The PDK used here is IHP SG13G2 with a modified .lib file: the timing, capacitance and power values were changed, while the .lef, .gds and wire RC files are unchanged. All results below are for the modified .lib, and differ from what the original PDK gives.

==> src/rtl/alu_seq_unit.sv <==
// alu_seq_unit: EX-stage ALU with ALUOp/funct decode, registered single-cycle
// results, and an iterative unsigned shift-add multiplier / restoring divider.
// Valid/ready handshakes on both sides let the pipeline stall on long ops.
// Optional feature macro: ALU_DIVIDER_EN (DIVU support; when undefined DIVU
// decodes as illegal and no divider logic or DIV state exists).
module alu_seq_unit #(
    parameter int WIDTH = 32,
    parameter int SHW   = $clog2(WIDTH)
) (
    input  logic             clk,
    input  logic             rst,
    input  logic             in_valid,
    output logic             in_ready,
    input  logic [1:0]       ALUOp,
    input  logic [5:0]       funct,
    input  logic [WIDTH-1:0] a,
    input  logic [WIDTH-1:0] b,
    input  logic [SHW-1:0]   shamt,
    output logic             out_valid,
    input  logic             out_ready,
    output logic [WIDTH-1:0] result,
    output logic [WIDTH-1:0] result_hi,
    output logic             zero,
    output logic             illegal
);

    localparam logic [5:0] F_ADD   = 6'b100000;
    localparam logic [5:0] F_SUB   = 6'b100010;
    localparam logic [5:0] F_AND   = 6'b100100;
    localparam logic [5:0] F_OR    = 6'b100101;
    localparam logic [5:0] F_SLT   = 6'b101010;
    localparam logic [5:0] F_SLL   = 6'b000000;
    localparam logic [5:0] F_SRL   = 6'b000010;
    localparam logic [5:0] F_MULTU = 6'b011001;
    localparam logic [5:0] F_DIVU  = 6'b011011;

`ifdef ALU_DIVIDER_EN
    typedef enum logic [1:0] {S_IDLE = 2'd0, S_MUL = 2'd1, S_DIV = 2'd2, S_DONE = 2'd3} state_t;
`else
    typedef enum logic [1:0] {S_IDLE = 2'd0, S_MUL = 2'd1, S_DONE = 2'd3} state_t;
`endif

    state_t           state_q, state_d;
    logic [SHW-1:0]   cnt_q, cnt_d;
    logic [WIDTH-1:0] hi_q, hi_d;       // product high accumulator / partial remainder
    logic [WIDTH-1:0] lo_q, lo_d;       // multiplier bits / dividend-then-quotient bits
    logic [WIDTH-1:0] opnd_q, opnd_d;   // multiplicand / divisor, latched at accept
    logic [WIDTH-1:0] result_q, result_d;
    logic [WIDTH-1:0] result_hi_q, result_hi_d;
    logic             zero_q, zero_d;
    logic             illegal_q, illegal_d;
    logic             out_valid_q, out_valid_d;

    logic             accept;
    logic             is_mul;
    logic             is_div;
    logic [WIDTH-1:0] sc_res;
    logic [WIDTH-1:0] sc_hi;
    logic             sc_ill;
    logic             last_iter;
    logic [WIDTH:0]   mul_sum;
    logic [WIDTH-1:0] mul_hi_nxt;
    logic [WIDTH-1:0] mul_lo_nxt;
    logic [WIDTH:0]   div_shift;
    logic             div_ge;
    logic [WIDTH-1:0] div_rem_nxt;
    logic [WIDTH-1:0] div_quo_nxt;

    assign in_ready  = (state_q == S_IDLE) && (!out_valid_q || out_ready);
    assign accept    = in_valid && in_ready;
    assign last_iter = (cnt_q == SHW'(WIDTH - 1));

    assign out_valid = out_valid_q;
    assign result    = result_q;
    assign result_hi = result_hi_q;
    assign zero      = zero_q;
    assign illegal   = illegal_q;

    // Decode ALUOp/funct and compute the single-cycle result for the current inputs.
    always_comb begin
        sc_res = '0;
        sc_hi  = '0;
        sc_ill = 1'b0;
        is_mul = 1'b0;
        is_div = 1'b0;
        case (ALUOp)
            2'b01:   sc_res = a - b;
            2'b10,
            2'b11:   sc_res = a + b;
            default: begin
                case (funct)
                    F_ADD:   sc_res = a + b;
                    F_SUB:   sc_res = a - b;
                    F_AND:   sc_res = a & b;
                    F_OR:    sc_res = a | b;
                    F_SLT:   sc_res = {{(WIDTH-1){1'b0}}, ($signed(a) < $signed(b))};
                    F_SLL:   sc_res = b << shamt;
                    F_SRL:   sc_res = b >> shamt;
                    F_MULTU: is_mul = 1'b1;
`ifdef ALU_DIVIDER_EN
                    F_DIVU: begin
                        // Divide by zero finishes at once: all-ones quotient, dividend as remainder.
                        if (b == '0) begin
                            sc_res = '1;
                            sc_hi  = a;
                        end else begin
                            is_div = 1'b1;
                        end
                    end
`endif
                    default: sc_ill = 1'b1;
                endcase
            end
        endcase
    end

    // One shift-add multiply step and one restoring divide step from the working registers.
    always_comb begin
        mul_sum     = {1'b0, hi_q} + {1'b0, (lo_q[0] ? opnd_q : {WIDTH{1'b0}})};
        mul_hi_nxt  = mul_sum[WIDTH:1];
        mul_lo_nxt  = {mul_sum[0], lo_q[WIDTH-1:1]};
        div_shift   = {hi_q, lo_q[WIDTH-1]};
        div_ge      = (div_shift >= {1'b0, opnd_q});
        div_rem_nxt = div_ge ? (div_shift[WIDTH-1:0] - opnd_q) : div_shift[WIDTH-1:0];
        div_quo_nxt = {lo_q[WIDTH-2:0], div_ge};
    end

    // Next-state and output-register logic for the control FSM.
    always_comb begin
        state_d     = state_q;
        cnt_d       = cnt_q;
        hi_d        = hi_q;
        lo_d        = lo_q;
        opnd_d      = opnd_q;
        result_d    = result_q;
        result_hi_d = result_hi_q;
        zero_d      = zero_q;
        illegal_d   = illegal_q;
        out_valid_d = out_valid_q;
        case (state_q)
            S_IDLE: begin
                if (out_valid_q && out_ready) begin
                    out_valid_d = 1'b0;
                end
                if (accept) begin
                    if (is_mul) begin
                        state_d     = S_MUL;
                        cnt_d       = '0;
                        hi_d        = '0;
                        lo_d        = b;
                        opnd_d      = a;
                        out_valid_d = 1'b0;
                    end else if (is_div) begin
`ifdef ALU_DIVIDER_EN
                        state_d     = S_DIV;
`endif
                        cnt_d       = '0;
                        hi_d        = '0;
                        lo_d        = a;
                        opnd_d      = b;
                        out_valid_d = 1'b0;
                    end else begin
                        result_d    = sc_res;
                        result_hi_d = sc_hi;
                        zero_d      = (sc_res == '0);
                        illegal_d   = sc_ill;
                        out_valid_d = 1'b1;
                    end
                end
            end
            S_MUL: begin
                hi_d  = mul_hi_nxt;
                lo_d  = mul_lo_nxt;
                cnt_d = cnt_q + SHW'(1);
                if (last_iter) begin
                    result_d    = mul_lo_nxt;
                    result_hi_d = mul_hi_nxt;
                    zero_d      = (mul_lo_nxt == '0);
                    illegal_d   = 1'b0;
                    out_valid_d = 1'b1;
                    state_d     = S_DONE;
                end
            end
`ifdef ALU_DIVIDER_EN
            S_DIV: begin
                hi_d  = div_rem_nxt;
                lo_d  = div_quo_nxt;
                cnt_d = cnt_q + SHW'(1);
                if (last_iter) begin
                    result_d    = div_quo_nxt;
                    result_hi_d = div_rem_nxt;
                    zero_d      = (div_quo_nxt == '0);
                    illegal_d   = 1'b0;
                    out_valid_d = 1'b1;
                    state_d     = S_DONE;
                end
            end
`endif
            S_DONE: begin
                if (out_ready) begin
                    out_valid_d = 1'b0;
                    state_d     = S_IDLE;
                end
            end
            default: state_d = S_IDLE;
        endcase
    end

    // State and output registers; reset aborts any iteration immediately.
    always_ff @(posedge clk or posedge rst) begin
        if (rst) begin
            state_q     <= S_IDLE;
            cnt_q       <= '0;
            hi_q        <= '0;
            lo_q        <= '0;
            opnd_q      <= '0;
            result_q    <= '0;
            result_hi_q <= '0;
            zero_q      <= 1'b1;
            illegal_q   <= 1'b0;
            out_valid_q <= 1'b0;
        end else begin
            state_q     <= state_d;
            cnt_q       <= cnt_d;
            hi_q        <= hi_d;
            lo_q        <= lo_d;
            opnd_q      <= opnd_d;
            result_q    <= result_d;
            result_hi_q <= result_hi_d;
            zero_q      <= zero_d;
            illegal_q   <= illegal_d;
            out_valid_q <= out_valid_d;
        end
    end

endmodule

==> config.mk <==
export PLATFORM = ihp-sg13g2
export DESIGN_NAME = alu_seq_unit
export DESIGN_NICKNAME = d
export VERILOG_FILES = /design/src/rtl/alu_seq_unit.sv
export SDC_FILE = /design/constraint.sdc
export NUM_CORES = 1
export LEC_CHECK = 0
export BUFFER_PORTS_ARGS = -buffer_cell sg13g2_buf_2
export CORE_ASPECT_RATIO = 1.25
export CORE_MARGIN = 18
export CORE_UTILIZATION = 40
export DETAILED_ROUTE_END_ITERATION = 7
export LIB_FILES = /design/modified/sg13g2_stdcell_typ_1p20V_25C.lib
export MAX_ROUTING_LAYER = Metal4
export PLACE_DENSITY_LB_ADDON = 0.05
export SETUP_SLACK_MARGIN = 0.3
export SYNTH_ARGS = -nofsm -noshare
export SYNTH_HDL_FRONTEND = slang
export SYNTH_SLANG_ARGS = --single-unit
==> constraint.sdc <==
create_clock -name clk -period 3.9 [get_ports clk]
set_clock_uncertainty 0.2 [all_clocks]
set_input_delay 0.78 -clock clk [delete_from_list [all_inputs] [get_ports clk]]
set_output_delay 0.78 -clock clk [all_outputs]
set_load 0.05 [all_outputs]
==> ihp-sg13g2_excerpts/config.mk <==
# Some lines of ihp-sg13g2/config.mk
# A value set with ?= is a default, which the design's own settings replace.
export DONT_USE_CELLS += \
sg13g2_lgcp_1 \
sg13g2_sighold \
sg13g2_slgcp_1 \
sg13g2_dfrbp_2
export CORE_MARGIN ?= 17.5
export PLACE_DENSITY ?= 0.65
export MIN_ROUTING_LAYER    ?= Metal2
export MAX_ROUTING_LAYER    ?= Metal5
==> ihp-sg13g2_excerpts/tech.lef <==
# Some lines of ihp-sg13g2/lef/sg13g2_tech.lef
LAYER Metal1
  TYPE ROUTING ;
  DIRECTION HORIZONTAL ;
  PITCH 0.42 ;
  WIDTH 0.16 ;
END Metal1
LAYER Metal2
  TYPE ROUTING ;
  DIRECTION VERTICAL ;
  PITCH 0.48 ;
  WIDTH 0.20 ;
END Metal2
LAYER Metal3
  TYPE ROUTING ;
  DIRECTION HORIZONTAL ;
  PITCH 0.42 ;
  WIDTH 0.20 ;
END Metal3
LAYER Metal4
  TYPE ROUTING ;
  DIRECTION VERTICAL ;
  PITCH 0.48 ;
  WIDTH 0.20 ;
END Metal4
LAYER Metal5
  TYPE ROUTING ;
  DIRECTION HORIZONTAL ;
  PITCH 0.42 ;
  WIDTH 0.20 ;
END Metal5
# Some lines of ihp-sg13g2/lef/sg13g2_stdcell.lef
SITE CoreSite
  CLASS CORE ;
  SIZE 0.48 BY 3.78 ;
END CoreSite
==> ihp-sg13g2_excerpts/setRC.tcl <==
# Some lines of ihp-sg13g2/setRC.tcl
# Resistance in kohm and capacitance in pF, per um of wire. Final timing uses extracted values instead.
set_layer_rc -layer Metal2 -resistance 2.53519E-03 -capacitance 1.69121E-04
set_layer_rc -layer Metal3 -resistance 1.54329E-03 -capacitance 1.82832E-04
set_layer_rc -layer Metal4 -resistance 6.31424E-04 -capacitance 1.66454E-04
set_layer_rc -layer Metal5 -resistance 6.84051E-04 -capacitance 8.57431E-05
set_wire_rc -signal -resistance 2.07259E-03 -capacitance 1.73072E-04
set_wire_rc -clock -resistance 2.48603E-03 -capacitance 1.44812E-04
==> ihp-sg13g2_excerpts/modified/cells.lib <==
/* modified .lib: these are not the original PDK's values */
/* An excerpt, not the whole library; the values are the modified ones that the flow read. It holds,
   for a selection of cell families, the type with the most total area after synthesis (run 1). Some
   cells of the worst setup path after layout (run 1) are included. Delay tables are given for some
   arcs of that path, cut to the rows and columns near its slews and loads. Of an arc's conditions,
   only those that set its delay on the path are kept. Further tables are examples, with their first
   few index points only. Everything else is left out. */
/* /design/modified/sg13g2_stdcell_typ_1p20V_25C.lib (modified) */
library (sg13g2_stdcell_typ_1p20V_25C) {
  delay_model : table_lookup;
  capacitive_load_unit (1,pf);
  leakage_power_unit : "1pW";
  time_unit : "1ns";
  voltage_unit : "1V";
  nom_voltage : 1.2;
  power_lut_template (POWER_7x7ds1) {
    variable_1 : input_transition_time;
    variable_2 : total_output_net_capacitance;
  }
  lu_table_template (TIMING_DELAY_7x7ds1) {
    variable_1 : input_net_transition;
    variable_2 : total_output_net_capacitance;
  }
  power_lut_template (passive_POWER_7x1ds1) {
    variable_1 : input_transition_time;
  }
  cell (sg13g2_a21oi_1) {
    area : 9.072;
    cell_leakage_power : 64.1071;
    pin (Y) {
      direction : "output";
      function : "!((A1*A2)+B1)";
    }
    pin (A1) {
      direction : "input";
      capacitance : 0.00286322;
      rise_capacitance : 0.00283662;
      fall_capacitance : 0.00288982;
    }
    pin (A2) {
      direction : "input";
      capacitance : 0.00289702;
      rise_capacitance : 0.00294103;
      fall_capacitance : 0.002853;
    }
    pin (B1) {
      direction : "input";
      capacitance : 0.00273438;
      rise_capacitance : 0.00280136;
      fall_capacitance : 0.0026674;
    }
  }
  cell (sg13g2_a221oi_1) {
    area : 14.5152;
    pin (Y) {
      direction : "output";
      function : "!((A1*A2)+(B1*B2)+C1)";
      timing () {
        related_pin : "B2";
        timing_sense : negative_unate;
        timing_type : combinational;
        when : "(A1 * !A2 * B1 * !C1)";
        cell_fall (TIMING_DELAY_7x7ds1) {
          index_1 ("0.0966, 0.174");
          index_2 ("0.001, 0.0234");
          values ( \
            "0.0600051, 0.13659", \
            "0.0753188, 0.161045" \
          );
        }
      }
    }
    pin (A1) {
      direction : "input";
      capacitance : 0.00281822;
      rise_capacitance : 0.00279419;
      fall_capacitance : 0.00284226;
    }
    pin (A2) {
      direction : "input";
      capacitance : 0.00285235;
      rise_capacitance : 0.00289822;
      fall_capacitance : 0.00280648;
    }
    pin (B1) {
      direction : "input";
      capacitance : 0.0027783;
      rise_capacitance : 0.0027704;
      fall_capacitance : 0.00278621;
    }
    pin (B2) {
      direction : "input";
      capacitance : 0.00286956;
      rise_capacitance : 0.00293099;
      fall_capacitance : 0.00280814;
    }
    pin (C1) {
      direction : "input";
      capacitance : 0.0027131;
      rise_capacitance : 0.0027867;
      fall_capacitance : 0.00263951;
    }
  }
  cell (sg13g2_and2_1) {
    area : 9.072;
    cell_leakage_power : 161.004;
    pin (X) {
      direction : "output";
      function : "(A*B)";
      timing () {
        related_pin : "B";
        timing_sense : positive_unate;
        timing_type : combinational;
        cell_fall (TIMING_DELAY_7x7ds1) {
          index_1 ("0.0186, 0.0966");
          index_2 ("0.001, 0.0234");
          values ( \
            "0.071276, 0.136839", \
            "0.112944, 0.17982" \
          );
        }
      }
    }
    pin (A) {
      direction : "input";
      capacitance : 0.00264426;
      rise_capacitance : 0.00264614;
      fall_capacitance : 0.00264237;
    }
    pin (B) {
      direction : "input";
      capacitance : 0.00263756;
      rise_capacitance : 0.00269308;
      fall_capacitance : 0.00258205;
    }
  }
  cell (sg13g2_buf_1) {
    area : 7.2576;
    cell_leakage_power : 90.4599;
    pin (X) {
      direction : "output";
      function : "A";
    }
    pin (A) {
      direction : "input";
      capacitance : 0.00196915;
      rise_capacitance : 0.00199468;
      fall_capacitance : 0.00194362;
    }
  }
  cell (sg13g2_buf_4) {
    area : 14.5152;
    pin (X) {
      direction : "output";
      function : "A";
      timing () {
        related_pin : "A";
        timing_sense : positive_unate;
        timing_type : combinational;
        cell_rise (TIMING_DELAY_7x7ds1) {
          index_1 ("0.0186, 0.0966");
          index_2 ("0.001, 0.0936");
          values ( \
            "0.0623592, 0.128895", \
            "0.0990546, 0.166632" \
          );
        }
      }
    }
    pin (A) {
      direction : "input";
      capacitance : 0.00322087;
      rise_capacitance : 0.0033575;
      fall_capacitance : 0.00308425;
    }
  }
  cell (sg13g2_dfrbpq_1) {
    area : 48.9888;
    cell_leakage_power : 306.31;
    pin (Q) {
      direction : "output";
      function : "IQ";
      timing () {
        related_pin : "CLK";
        timing_sense : non_unate;
        timing_type : rising_edge;
        cell_rise (TIMING_DELAY_7x7ds1) {
          index_1 ("0.0186, 0.0966, 0.174");
          index_2 ("0.001, 0.0234");
          values ( \
            "0.118797, 0.168383", \
            "0.147351, 0.197374", \
            "0.16686, 0.21679" \
          );
        }
      }
    }
    pin (CLK) {
      direction : "input";
      capacitance : 0.0025758;
      rise_capacitance : 0.0027615;
      fall_capacitance : 0.00235916;
      internal_power () {
        rise_power (passive_POWER_7x1ds1) {
          index_1 ("0.0186, 0.0966");
          values ( \
            "0.0109363, 0.0105539" \
          );
        }
      }
    }
    pin (D) {
      direction : "input";
      capacitance : 0.00132025;
      rise_capacitance : 0.00131086;
      fall_capacitance : 0.00132964;
    }
    pin (RESET_B) {
      direction : "input";
      capacitance : 0.00473059;
      rise_capacitance : 0.00473983;
      fall_capacitance : 0.00472289;
    }
    ff (IQ,IQN) {
      clear : "RESET_B'";
      clocked_on : "CLK";
      next_state : "D";
    }
  }
  cell (sg13g2_inv_1) {
    area : 5.4432;
    cell_leakage_power : 39.692;
    pin (Y) {
      direction : "output";
      function : "!(A)";
      timing () {
        related_pin : "A";
        timing_sense : negative_unate;
        timing_type : combinational;
        cell_rise (TIMING_DELAY_7x7ds1) {
          index_1 ("0.0186, 0.0966");
          index_2 ("0.001, 0.0234");
          values ( \
            "0.0170687, 0.0704644", \
            "0.0330617, 0.105725" \
          );
        }
      }
    }
    pin (A) {
      direction : "input";
      capacitance : 0.00212191;
      rise_capacitance : 0.00216021;
      fall_capacitance : 0.00208363;
    }
  }
  cell (sg13g2_mux2_1) {
    area : 18.144;
    cell_leakage_power : 169.974;
    pin (X) {
      direction : "output";
      function : "(!S*A0)+(S*A1)";
      internal_power () {
        related_pin : "S";
        rise_power (POWER_7x7ds1) {
          index_1 ("0.0186, 0.0966, 0.174");
          index_2 ("0.001, 0.0234");
          values ( \
            "0.0105291, 0.0109705", \
            "0.0104231, 0.0108422", \
            "0.0103869, 0.0107239" \
          );
        }
      }
    }
    pin (A0) {
      direction : "input";
      capacitance : 0.00289177;
      rise_capacitance : 0.00293593;
      fall_capacitance : 0.0028476;
    }
    pin (A1) {
      direction : "input";
      capacitance : 0.00299999;
      rise_capacitance : 0.00304398;
      fall_capacitance : 0.00295601;
    }
    pin (S) {
      direction : "input";
      capacitance : 0.00525232;
      rise_capacitance : 0.00530045;
      fall_capacitance : 0.00520419;
    }
  }
  cell (sg13g2_mux4_1) {
    area : 38.1024;
    pin (X) {
      direction : "output";
      function : "(A0*(!S0*!S1))+(A1*(S0*!S1))+(A2*(!S0*S1))+(A3*(S0*S1))";
      timing () {
        related_pin : "S0";
        timing_sense : negative_unate;
        timing_type : combinational;
        when : "(A2 * !A3 * S1)";
        cell_fall (TIMING_DELAY_7x7ds1) {
          index_1 ("0.0966, 0.174");
          index_2 ("0.001, 0.0234");
          values ( \
            "0.311789, 0.419257", \
            "0.345381, 0.452732" \
          );
        }
      }
    }
    pin (A0) {
      direction : "input";
      capacitance : 0.0028937;
      rise_capacitance : 0.00293892;
      fall_capacitance : 0.00284848;
    }
    pin (A1) {
      direction : "input";
      capacitance : 0.00287013;
      rise_capacitance : 0.00291257;
      fall_capacitance : 0.0028277;
    }
    pin (A2) {
      direction : "input";
      capacitance : 0.00289229;
      rise_capacitance : 0.00293571;
      fall_capacitance : 0.00284887;
    }
    pin (A3) {
      direction : "input";
      capacitance : 0.00295652;
      rise_capacitance : 0.00299873;
      fall_capacitance : 0.00291431;
    }
    pin (S0) {
      direction : "input";
      capacitance : 0.00857873;
      rise_capacitance : 0.0102239;
      fall_capacitance : 0.00693358;
    }
    pin (S1) {
      direction : "input";
      capacitance : 0.00521877;
      rise_capacitance : 0.00527623;
      fall_capacitance : 0.00516131;
    }
  }
  cell (sg13g2_nand2_1) {
    area : 7.2576;
    cell_leakage_power : 75.5584;
    pin (Y) {
      direction : "output";
      function : "!(A*B)";
    }
    pin (A) {
      direction : "input";
      capacitance : 0.00297251;
      rise_capacitance : 0.00301547;
      fall_capacitance : 0.00292955;
    }
    pin (B) {
      direction : "input";
      capacitance : 0.00306746;
      rise_capacitance : 0.00318891;
      fall_capacitance : 0.00294601;
    }
  }
  cell (sg13g2_nand4_1) {
    area : 10.8864;
    pin (Y) {
      direction : "output";
      function : "!(A*B*C*D)";
      timing () {
        related_pin : "C";
        timing_sense : negative_unate;
        timing_type : combinational;
        cell_fall (TIMING_DELAY_7x7ds1) {
          index_1 ("0.0186, 0.0966");
          index_2 ("0.001, 0.0234");
          values ( \
            "0.0665193, 0.215976", \
            "0.0880656, 0.241166" \
          );
        }
      }
    }
    pin (A) {
      direction : "input";
      capacitance : 0.00295716;
      rise_capacitance : 0.00298954;
      fall_capacitance : 0.00292477;
    }
    pin (B) {
      direction : "input";
      capacitance : 0.00310065;
      rise_capacitance : 0.00320019;
      fall_capacitance : 0.0030011;
    }
    pin (C) {
      direction : "input";
      capacitance : 0.00311994;
      rise_capacitance : 0.00323257;
      fall_capacitance : 0.00300731;
    }
    pin (D) {
      direction : "input";
      capacitance : 0.00308932;
      rise_capacitance : 0.00321491;
      fall_capacitance : 0.00296374;
    }
  }
  cell (sg13g2_nor2_1) {
    area : 7.2576;
    cell_leakage_power : 50.5833;
    pin (Y) {
      direction : "output";
      function : "!(A+B)";
    }
    pin (A) {
      direction : "input";
      capacitance : 0.0026758;
      rise_capacitance : 0.00265072;
      fall_capacitance : 0.00270088;
    }
    pin (B) {
      direction : "input";
      capacitance : 0.00256877;
      rise_capacitance : 0.00263364;
      fall_capacitance : 0.0025039;
    }
  }
  cell (sg13g2_nor4_2) {
    area : 21.7728;
    pin (Y) {
      direction : "output";
      function : "!(A+B+C+D)";
      timing () {
        related_pin : "C";
        timing_sense : negative_unate;
        timing_type : combinational;
        cell_rise (TIMING_DELAY_7x7ds1) {
          index_1 ("0.0966, 0.174, 0.3294");
          index_2 ("0.001, 0.0468");
          values ( \
            "0.108255, 0.369071", \
            "0.123215, 0.391902", \
            "0.144673, 0.438163" \
          );
        }
      }
    }
    pin (A) {
      direction : "input";
      capacitance : 0.00506781;
      rise_capacitance : 0.00500927;
      fall_capacitance : 0.00512635;
    }
    pin (B) {
      direction : "input";
      capacitance : 0.0050311;
      rise_capacitance : 0.00501583;
      fall_capacitance : 0.00504636;
    }
    pin (C) {
      direction : "input";
      capacitance : 0.00499141;
      rise_capacitance : 0.00501613;
      fall_capacitance : 0.00496669;
    }
    pin (D) {
      direction : "input";
      capacitance : 0.00486989;
      rise_capacitance : 0.00503244;
      fall_capacitance : 0.00470735;
    }
  }
  cell (sg13g2_o21ai_1) {
    area : 9.072;
    cell_leakage_power : 131.706;
    pin (Y) {
      direction : "output";
      function : "!((A1+A2)*B1)";
      timing () {
        related_pin : "A2";
        timing_sense : negative_unate;
        timing_type : combinational;
        cell_rise (TIMING_DELAY_7x7ds1) {
          index_1 ("0.0186, 0.0966, 0.174");
          index_2 ("0.001, 0.0234");
          values ( \
            "0.0655019, 0.242328", \
            "0.0984451, 0.282231", \
            "0.121567, 0.32121" \
          );
        }
      }
      internal_power () {
        related_pin : "B1";
        rise_power (POWER_7x7ds1) {
          index_1 ("0.0186, 0.0966, 0.174");
          index_2 ("0.001, 0.0234");
          values ( \
            "0.00226124, 0.00294696", \
            "0.00205646, 0.00263182", \
            "0.00225444, 0.00243867" \
          );
        }
      }
    }
    pin (A1) {
      direction : "input";
      capacitance : 0.00374242;
      rise_capacitance : 0.00384524;
      fall_capacitance : 0.0036396;
    }
    pin (A2) {
      direction : "input";
      capacitance : 0.00370807;
      rise_capacitance : 0.00391557;
      fall_capacitance : 0.00350056;
    }
    pin (B1) {
      direction : "input";
      capacitance : 0.00356269;
      rise_capacitance : 0.00366258;
      fall_capacitance : 0.0034628;
    }
  }
  cell (sg13g2_or2_1) {
    area : 9.072;
    cell_leakage_power : 81.5754;
    pin (X) {
      direction : "output";
      function : "(A+B)";
      timing () {
        related_pin : "A";
        timing_sense : positive_unate;
        timing_type : combinational;
        cell_rise (TIMING_DELAY_7x7ds1) {
          index_1 ("0.0186, 0.0966");
          index_2 ("0.001, 0.0234");
          values ( \
            "0.0529847, 0.115001", \
            "0.0879186, 0.150426" \
          );
        }
      }
    }
    pin (A) {
      direction : "input";
      capacitance : 0.00195031;
      rise_capacitance : 0.00194285;
      fall_capacitance : 0.00195777;
    }
    pin (B) {
      direction : "input";
      capacitance : 0.00181472;
      rise_capacitance : 0.00185568;
      fall_capacitance : 0.00177376;
    }
  }
  cell (sg13g2_xnor2_1) {
    area : 14.5152;
    cell_leakage_power : 155.814;
    pin (Y) {
      direction : "output";
      function : "!(A^B)";
      timing () {
        related_pin : "A";
        timing_sense : non_unate;
        timing_type : combinational;
        cell_rise (TIMING_DELAY_7x7ds1) {
          index_1 ("0.0186, 0.0966");
          index_2 ("0.001, 0.0234, 0.039");
          values ( \
            "0.0543961, 0.186415, 0.276347", \
            "0.0819378, 0.218583, 0.308879" \
          );
        }
      }
    }
    pin (A) {
      direction : "input";
      capacitance : 0.00494718;
      rise_capacitance : 0.00497638;
      fall_capacitance : 0.00491797;
    }
    pin (B) {
      direction : "input";
      capacitance : 0.00447771;
      rise_capacitance : 0.00449646;
      fall_capacitance : 0.00445897;
    }
  }
}
(results with the modified .lib)
; ---- Yosys cells after proc, flatten, opt, wreduce, memory -nomap -nowiden
; Index checks and enable logic that the tools add are counted.
[totals]
register_bits = 170
latchBits = 0
ram_bits = 0
romBits = 0
in_bits = 81
output_inout_bits = 68
n_memories = 0
[classes]
n_addsub = 4
multipliers = 0
div = 0
n_lt_le_gt_ge = 1
n_eq_ne = 19
shift = 2
n_mux = 44
bitwise_logic = 2
n_reduce_logical = 19
[op_table]
columns = operator, n
row1 = $mux W32, 12
row2 = $pmux W32 S2, 5
row3 = $pmux W32 S7, 1
row4 = $logic_not A32 Y1, 2
row5 = $add A32 B32 Y33, 1
row6 = $add A32 B32 Y32, 1
row7 = $and A32 B32 Y32, 1
row8 = $lt A32 B32 Y1, 1
row9 = $or A32 B32 Y32, 1
row10 = $shl A32 B5 Y32, 1
row11 = $shr A32 B5 Y32, 1
row12 = $sub A32 B32 Y32, 1
row13 = $eq A6 B6 Y1 const B, 5
row14 = $mux W1, 15
row15 = $reduce_and A4 Y1, 3
row16 = $mux W5, 2
row17 = $ne A2 B2 Y1 const B, 5
row18 = $pmux W5 S2, 1
row19 = $mux W2, 4
row20 = $reduce_or A8 Y1, 1
row21 = $eq A2 B2 Y1 const B, 3
row22 = $eq A6 B2 Y1 const B, 1
row23 = $eq A6 B5 Y1 const B, 1
row24 = $logic_not A6 Y1, 1
row25 = other kinds (16), 21

; ---- Depth between registers and ports, before layout
; Gate-level depths: netlist (run 1).
[depth]
word_depth = 7
depth_mapped = 24
mapped_depth_nobuf = 16

; ---- Worst setup path after synthesis (run 1)
; Ideal clock, no wire load.
[synth_path]
path_kind = input -> register
from = input port shamt[0]
to = register zero_q, in the netlist zero
arrival_time_ns = 3.117
t_required_ns = 3.598
slack_ns = 0.481
stages = 16
cell_sequence = buf_1 -> buf_4 -> buf_4 -> buf_2 -> buf_1 -> mux4_1 -> mux2_1 -> a21oi_1 -> o21ai_1 -> a221oi_1 -> nand2_1 -> nor4_1 -> and4_1 -> nand3_1 -> nor4_1 -> a221oi_1
[synth_via]
elab_chain_cells = 7
[synth_rtl]
columns = element, line_no
row1 = from (decl), 18  ; input logic [SHW-1:0] shamt,
row2 = $shr A32 B5 Y32 / $shl A32 B5 Y32 (equally long branches), "98, 97"
row3 = $pmux W32 S7 (*), 91  ; case (funct)
row4 = $pmux W32 S2 (*), 86  ; case (ALUOp)
row5 = $logic_not A32 Y1 (*), 165  ; zero_d = (sc_res == '0);
row6 = $mux W1 (*), 146  ; if (is_mul) begin
row7 = $mux W1 (*), 145  ; if (accept) begin
row8 = $pmux W1 S2 (*), 140  ; case (state_q)
row9 = to (signal assigned), 230  ; zero_q <= zero_d;
row10 = to (decl), 50  ; logic zero_q, zero_d;
; Mark *: on every way between the ends. The rest lies on a longest branch, timed or not. The select of a mux whose other input is x is not followed.
; A chain may end at the register's enable or synchronous reset.

; ---- Worst setup path in the final report (run 1)
; Same ends and word-level chain as after synthesis.

; ---- Cells and area after synthesis (run 1), for the excerpt's cell types
[synth_cells_by_type]
columns = cell, n, area_um2
row1 = dfrbpq_1, 170, 8328.1
row2 = o21ai_1, 296, 2685.3
row3 = mux2_1, 130, 2358.7
row4 = mux4_1, 56, 2133.7
row5 = nand2_1, 277, 2010.4
row6 = a21oi_1, 218, 1977.7
row7 = buf_1, 266, 1930.5
row8 = nor2_1, 176, 1277.3
row9 = a221oi_1, 72, 1045.1
row10 = xnor2_1, 60, 870.9
row11 = inv_1, 92, 500.8
row12 = and2_1, 46, 417.3
row13 = nand4_1, 23, 250.4
row14 = buf_4, 17, 246.8
row15 = or2_1, 22, 199.6
row16 = nor4_2, 7, 152.4
row17 = types not in the excerpt (23), 583, 6308.4
row18 = total, 2511, 32693.4

; ---- Slew, load and delay along the final worst setup path (run 1)
; Extracted parasitics: loads include the wires, and delays are computed at the effective capacitance, not at the whole load.
[layout_launch]
path_kind = input -> register
port_arrival_ns = 0.7800
[layout_arcs]
columns = cell, pins, edges, wire_delay_in_ns, in_slew_ns, output_load_pF, arc_delay_ns, t_out_ns
row1 = buf_4, A -> X, rise -> rise, 0.0000, 0.0001, 0.0492, 0.0876, 0.8676
row2 = buf_2, A -> X, rise -> rise, 0.0011, 0.0555, 0.0550, 0.1371, 1.0058
row3 = mux4_1, S0 -> X, rise -> fall, 0.0002, 0.1044, 0.0112, 0.3640, 1.3699
row4 = mux2_1, A1 -> X, fall -> fall, 0.0002, 0.0832, 0.0110, 0.2089, 1.5790
row5 = and2_1, B -> X, fall -> fall, 0.0002, 0.0768, 0.0056, 0.1161, 1.6953
row6 = o21ai_1, A2 -> Y, fall -> rise, 0.0000, 0.0344, 0.0163, 0.1938, 1.8891
row7 = a21oi_1, A1 -> Y, rise -> fall, 0.0004, 0.2119, 0.0072, 0.0979, 1.9874
row8 = a221oi_1, C1 -> Y, fall -> rise, 0.0001, 0.0678, 0.0069, 0.0924, 2.0798
row9 = and3_1, C -> X, rise -> rise, 0.0000, 0.1189, 0.0056, 0.1781, 2.2580
row10 = nand4_1, C -> Y, rise -> fall, 0.0000, 0.0485, 0.0128, 0.1542, 2.4122
row11 = nor4_2, C -> Y, fall -> rise, 0.0003, 0.1501, 0.0085, 0.1622, 2.5747
row12 = nand4_1, D -> Y, rise -> fall, 0.0001, 0.1323, 0.0056, 0.1302, 2.7051
row13 = nor4_2, C -> Y, fall -> rise, 0.0000, 0.1091, 0.0150, 0.1906, 2.8956
row14 = buf_2, A -> X, rise -> rise, 0.0004, 0.1734, 0.0038, 0.1073, 3.0034
row15 = and4_1, D -> X, rise -> rise, 0.0000, 0.0242, 0.0043, 0.1783, 3.1817
row16 = nand3_1, C -> Y, rise -> fall, 0.0000, 0.0522, 0.0069, 0.0876, 3.2693
row17 = nor4_2, D -> Y, fall -> rise, 0.0001, 0.0877, 0.0056, 0.1048, 3.3743
row18 = a221oi_1, B2 -> Y, rise -> fall, 0.0001, 0.1181, 0.0041, 0.0752, 3.4495
[layout_capture]
arrival_time_ns = 3.4495
t_required_ns = 3.8428
slack_ns = 0.3932

(results with the modified .lib)
==> results of run 1 <==
[power by group through the flow]
stage,registers [mW],logic (mW),clock network [mW]
floorplan,3.12,1.94,0
global placement,3.07,2.48,0
detailed placement,3.07,2.49,0
CTS,3.06,2.50,3.20
global route,3.10,2.72,3.28
finish,3.06,2.51,3.19
[state kept, by name, indices dropped and copies added (netlist names)]
register,cells
zero,1
opnd_q,32
lo_q,32
cnt_q,5
result,32
out_valid,1
result_hi,32
hi_q,32
state_q,2
illegal,1
[per-stage QoR]
stage	hold WS [ns]	std cells
4_1_cts	0.0177	2687
3_5_place_dp	0.0128	2628
5_1_grt	0.0298	2700
3_3_place_gp	0.00838	2628
6_report	0.0128	2700
2_1_floorplan	0.0174	2511
[path summary, 6_finish.rpt]
path,startpoint,to,slack [ns],depth (start not counted)
max,shamt[0],zero,0.39,18
min,result[26],result[26],0.01,2
max reg2reg,lo_q[0],hi_q[30],0.82,19
min reg2reg,result[26],result[26],0.01,2
max in group asynchronous,rst,result[24],2.00,6
min in group asynchronous,rst,result_hi[3],0.60,2
[layout by cell type (no fill, tap or decap)]
cell type,synthesis,layout
a22oi_1,54,54
nor2_2,1,1
nor3_2,2,2
o21ai_1,296,296
or2_1,22,22
nor3_1,67,67
mux4_1,56,56
nand2b_1,67,67
buf_2,60,183
xnor2_1,60,60
and4_1,5,5
nand2_2,1,1
and3_1,14,14
or3_1,14,14
buf_1,266,304
and2_1,46,46
a21oi_1,218,217
nor2_1,176,176
and4_2,1,1
nand2_1,277,277
nor4_1,26,23
dfrbpq_1,170,170
or4_1,11,11
buf_16,1,49
nand3b_1,9,9
a21o_1,64,64
nand3_1,92,92
a221oi_1,72,72
buf_8,10,1
mux2_1,130,129
xor2_1,32,32
nor2b_1,45,44
buf_4,17,6
nor4_2,7,10
a21oi_2,5,6
inv_1,92,92
nor2b_2,1,2
mux2_2,1,2
nand4_1,23,23
[final cells by class]
class,instances,area (um2)
Fill cell,5198,45100
Sequential cell,170,8330
Inverter,92,501
Timing Repair Buffer,484,3890
Clock buffer,59,2310
Multi-Input combinational cell,1895,20900
[metal layers]
layer   wire, um  GRT usage, %  vias to the layer above
Metal1         -             -                     9303
Metal2     46200          27.4                     8754
Metal3     41200          17.9                      555
Metal4      4840         0.825                        0
Metal5         0             -                        -
[kinds of logic after synthesis]
kind of cell	count (synthesis)
flip-flops	170
AO/OA/AOI/OAI	709
XOR/XNOR	92
buffers and inverters	446
AND/OR/NAND/NOR	907
multiplexers	187
[what timing repair did]
action / in CTS / in global routing
endpoints found under the hold margin: 0 / 0
setup buffers: 0 / 13
pin swaps: 0 / 13
resized for setup: 3 / 19
setup endpoints to repair: 1 / 2
[critical path, delay by kind of cell]
| family | cells | cell delay (ns) |
|---|---|---|
| AO/OA/AOI/OAI | 4 | 0.46 |
| buffers and inverters | 3 | 0.34 |
| multiplexers | 2 | 0.57 |
| AND/OR/NAND/NOR | 9 | 1.30 |
==> run metrics, run 1 <==
Worst setup EP type flop; Switching Share 25.9%; violated checks fanout limit; startpoint type of the worst setup path input port; htree depth 5; Synth Flop Type dfrbpq_1; setup violators final 0; largest family of logic cells by synthesized area simple AND/OR/NAND/NOR gates; post-synthesis register bit count 170; crit-path most repeated cell nor4_2; DR DRC count 0; antenna viol nets, final 0; Vias/cell 6.89; 1st-iter DRT viols 1306; Tcrit/Tclk final 89.9%; mapped cell area 32700 um2; max cap viols 0; Worst path max stage delay 0.36 ns; Layout area overhead 9.91%; worst-skew pair later-pin latency 0.24 ns; Compound-Gate Fraction of Synth Area 22.0%; post-synthesis cell count 2511; initial antenna violation count 0; worst min path class flop to flop; clock tree root driver cell buf_16; Comb power frac 28.6%; largest net degree at the start of global routing 17; fmax 285 MHz; arrival time worst endpoint 3.45 ns; CP max stage cell mux4_1; critical path, cell by cell buf_4 -> buf_2 -> mux4_1 -> mux2_1 -> and2_1 -> o21ai_1 -> a21oi_1 -> a221oi_1 -> and3_1 -> nand4_1 -> nor4_2 -> nand4_1 -> nor4_2 -> buf_2 -> and4_1 -> nand3_1 -> nor4_2 -> a221oi_1; CTS tree done; sequential area share after synthesis 25.5%; syn_nets 2592; vias in the first global route 18300; Slew HR 79.4%; synth warn 1; All-Layer GR Usage 15.5%; setup slack after layout 0.393 ns; first-pass GRT wire length 134000 um; post-synth cell types 39; Hold Buf Count CTS 0; post-synthesis xor/xnor area fraction 4.08%; simple-gate share of the synthesized area 24.0%; synth top area cells dfrbpq_1 (25%), o21ai_1 (8.2%), mux2_1 (7.2%); hpwl dp 76900 um; Reg clk slew, reported paths 0.02 ns; # IOs 149; Synth area leader dfrbpq_1; gr ovfl total 0; switching power 2.27 mW; Cell Rows 84; die area 104000 um2; Ant. Diodes 0; RSZ-0062 raised after global routing true; clk buf depth 3; max-fanout violation count 1; worst slew pin tran 0.515 ns; CTS Buf Count 49; WS Path Type input port to flop; Max VDD drop 8290 uV; commonest cells in the netlist o21ai_1 (296), nand2_1 (277), buf_1 (266); most common cell in the netlist o21ai_1; I/O Buffers 148; Fin. Hold Viols 0; post-synthesis mux area share 13.8%; Final Max Tran Viols 0; cell area after layout 35900 um2; die span in y 356 um; Sum Neg Setup Slack 0 ns; Final Total Pwr 8.76 mW; first drt pass iteration count 6; starting density of the core 40.3%; pwr/cell area 244 nW/um2; total number of vias 18600; sequential share of power 34.9%; Syn Area/Cell 13.0 um2; Die W 292 um; nets 2773; # Taps 0; wire per inst 34.1 um; Setup WS pre-CTS -0.137 ns; outcome finished, violations left; WL final 92200 um; Final Critical Period 3.51 ns; Placer Congestion 0.697; post-synth top area share 25.5%; share of cells above drive strength 1 9.78%; core area 81100 um2; LEAKAGE 1910 nW; CTS sink cnt 170; Worst Path Required 3.84 ns; Pint 6.49 mW; clock share of power 36.4%; Max FO, Critical Path 6; Final Util 44.3%; Cell Area, Placed 33400 um2
No activity file was read; power rests on OpenSTA's default activity.
==> run 2, diff against run 1 <==
--- a/config.mk
+++ b/config.mk
@@ -6,7 +6,7 @@
 export NUM_CORES = 1
 export LEC_CHECK = 0
 export BUFFER_PORTS_ARGS = -buffer_cell sg13g2_buf_2
-export CORE_ASPECT_RATIO = 1.25
+export CORE_ASPECT_RATIO = 1.75
 export CORE_MARGIN = 18
 export CORE_UTILIZATION = 40
 export DETAILED_ROUTE_END_ITERATION = 7
(results with the modified .lib)
==> run 2 against run 1 <==
The run still ends with fanout limit unresolved; final area is 0.45% higher; sequential share of layout area fell by 0.10 points; non-clock buffer count up 20; first-iteration DRC count up 26%; combinational power increased by 2%; critical path depth is the same; via count grew 4.3%; largest power group unchanged.
==> run metrics, run 2 (same netlist as run 1, synthesis figures left out) <==
Hold Buf Count CTS 0 (unchanged); All-Layer GR Usage 16.5% (was 15.5%); Vias/cell 7.13 (was 6.89); pwr/cell area 245 nW/um2 (was 244 nW/um2); Tcrit/Tclk final 91.7% (was 89.9%); # IOs 149 (unchanged); Ant. Diodes 0 (unchanged); most common cell after layout, fill and taps aside buf_1 (unchanged); Sum Neg Setup Slack 0 ns (unchanged); die area 104000 um2 (about the same); share of cells above drive strength 1 9.85% (was 9.78%); CTS Buf Count 49 (unchanged); LEAKAGE 1890 nW (was 1910 nW); worst min path class flop to flop (unchanged); busiest grt layer Metal2 (unchanged); clock share of power 36.3% (was 36.4%); switching power 2.32 mW (was 2.27 mW); Reg clk slew, reported paths 0.02 ns (about the same); initial antenna violation count 0 (unchanged); antenna viol nets, final 0 (unchanged); WS Path Type input port to flop (unchanged); wire per inst 35.7 um (was 34.1 um); arrival time worst endpoint 3.52 ns (was 3.45 ns); CTS sink cnt 170 (unchanged); total number of vias 19400 (was 18600); CTS tree done (unchanged); Die W 252 um (was 292 um); clk buf depth 3 (unchanged); Fin. Hold Viols 0 (unchanged); GR Util Metal2 32.4% (was 27.4%); core area 80700 um2 (was 81100 um2); WL final 97200 um (was 92200 um); most frequent cells in the layout buf_1 (323), o21ai_1 (296), nand2_1 (277) (was buf_1 (304), o21ai_1 (296), nand2_1 (277)); Placer Congestion 0.865 (was 0.697); first-pass GRT wire length 141000 um (was 134000 um); largest net degree at the start of global routing 17 (unchanged); gr ovfl total 0 (unchanged); Comb power frac 29.0% (was 28.6%); Final Max Tran Viols 0 (unchanged); vias in the first global route 18300 (about the same); sequential share of power 34.8% (was 34.9%); FILL cells 5127 (was 5198); max cap viols 0 (unchanged); 1st-iter DRT viols 1645 (was 1306); outcome finished, violations left (unchanged); worst-skew pair later-pin latency 0.24 ns (about the same); Max VDD drop 11700 uV (was 8290 uV); fmax 280 MHz (was 285 MHz); max-fanout violation count 1 (unchanged); Worst setup EP type flop (unchanged); startpoint type of the worst setup path input port (unchanged); first drt pass iteration count 5 (was 6); clock tree root driver cell buf_16 (unchanged); RSZ-0062 raised after global routing true (unchanged); reg-to-reg setup timing slack 0.79 ns (was 0.82 ns); GRT Metal3 Usage 15.8% (was 17.9%); Slew HR 74.6% (was 79.4%); Switching Share 26.3% (was 25.9%); # Taps 0 (unchanged); starting density of the core 40.5% (was 40.3%); Metal4 Use GR 1.38% (was 0.825%); DR DRC count 0 (unchanged); Worst Path Required 3.84 ns (about the same); Max FO, Critical Path 8 (was 6); Final Critical Period 3.58 ns (was 3.51 ns); Final Util 44.8% (was 44.3%); hpwl dp 81500 um (was 76900 um); Pint 6.50 mW (was 6.49 mW); I/O Buffers 148 (unchanged); die span in y 414 um (was 356 um); Cell Rows 99 (was 84); htree depth 5 (unchanged); worst slew pin tran 0.636 ns (was 0.515 ns); setup violators final 0 (unchanged); violated checks fanout limit (unchanged); nets 2793 (was 2773); Layout area overhead 10.4% (was 9.91%)
[run 2: final timing paths]
check | from | end | cells after the start
min reg2reg | result[26] | result[26] | 2
min | result[26] | result[26] | 2
max in group asynchronous | rst | lo_q[29] | 6
max | shamt[0] | zero | 18
max reg2reg | lo_q[0] | hi_q[30] | 19
min in group asynchronous | rst | result_hi[8] | 2
[run 2: metrics by stage]
step | hold WS, ns | setup slack, ns | cell area (um2) | total power [mW] | cells
floorplan | 0.0174 | 0.481 | 32700 | 5.06 | 2511
global placement | 0.0123 | -0.222 | 33500 | 5.58 | 2636
detailed placement | 0.0186 | -0.153 | 33500 | 5.60 | 2636
CTS | 0.0267 | 0.304 | 35800 | 8.83 | 2699
global route | 0.0299 | 0.235 | 36100 | 9.19 | 2720
finish | 0.0224 | 0.324 | 36100 | 8.83 | 2720
[run 2: area by class of cell]
class	instances	area, um2	area share (%)
multi-input cells	1895	20900	58.0
inverters	92	501	1.39
repair buffers	504	4030	11.2
clock buffers	59	2310	6.41
flip-flops and latches	170	8330	23.1
[run 2: timing repair]
item	4_1_cts	5_1_grt
setup endpoints to repair	1	4
pin swaps	0	16
hold endpoints to repair	0	0
setup buffers	4	21
resized for setup	2	23
[run 2: critical path: stages]
cell and delay (ns):
buf_4 0.10, buf_2 0.13, mux4_1 0.36, mux2_1 0.21, mux2_1 0.22, inv_1 0.08, o21ai_1 0.08, a21oi_1 0.11
and4_1 0.21, nand4_1 0.12, nor4_2 0.15, nand4_1 0.18, nor4_2 0.19, buf_2 0.10, and4_1 0.18, nand3_1 0.09
nor4_2 0.14, a221oi_1 0.07
[run 2: layer usage]
metal,up-vias,routed length [um]
Metal5,-,0
Metal4,0,8590
Metal2,9157,51400
Metal1,9367,-
Metal3,883,37200
[run 2: power groups by stage]
| stage | clock [mW] | combinational [mW] | sequential (mW) |
|---|---|---|---|
| after global routing | 3.30 | 2.77 | 3.12 |
| after floorplan | 0 | 1.94 | 3.12 |
| final | 3.20 | 2.56 | 3.07 |
| after CTS | 3.22 | 2.53 | 3.07 |
| after detailed placement | 0 | 2.52 | 3.08 |
| after global placement | 0 | 2.49 | 3.08 |
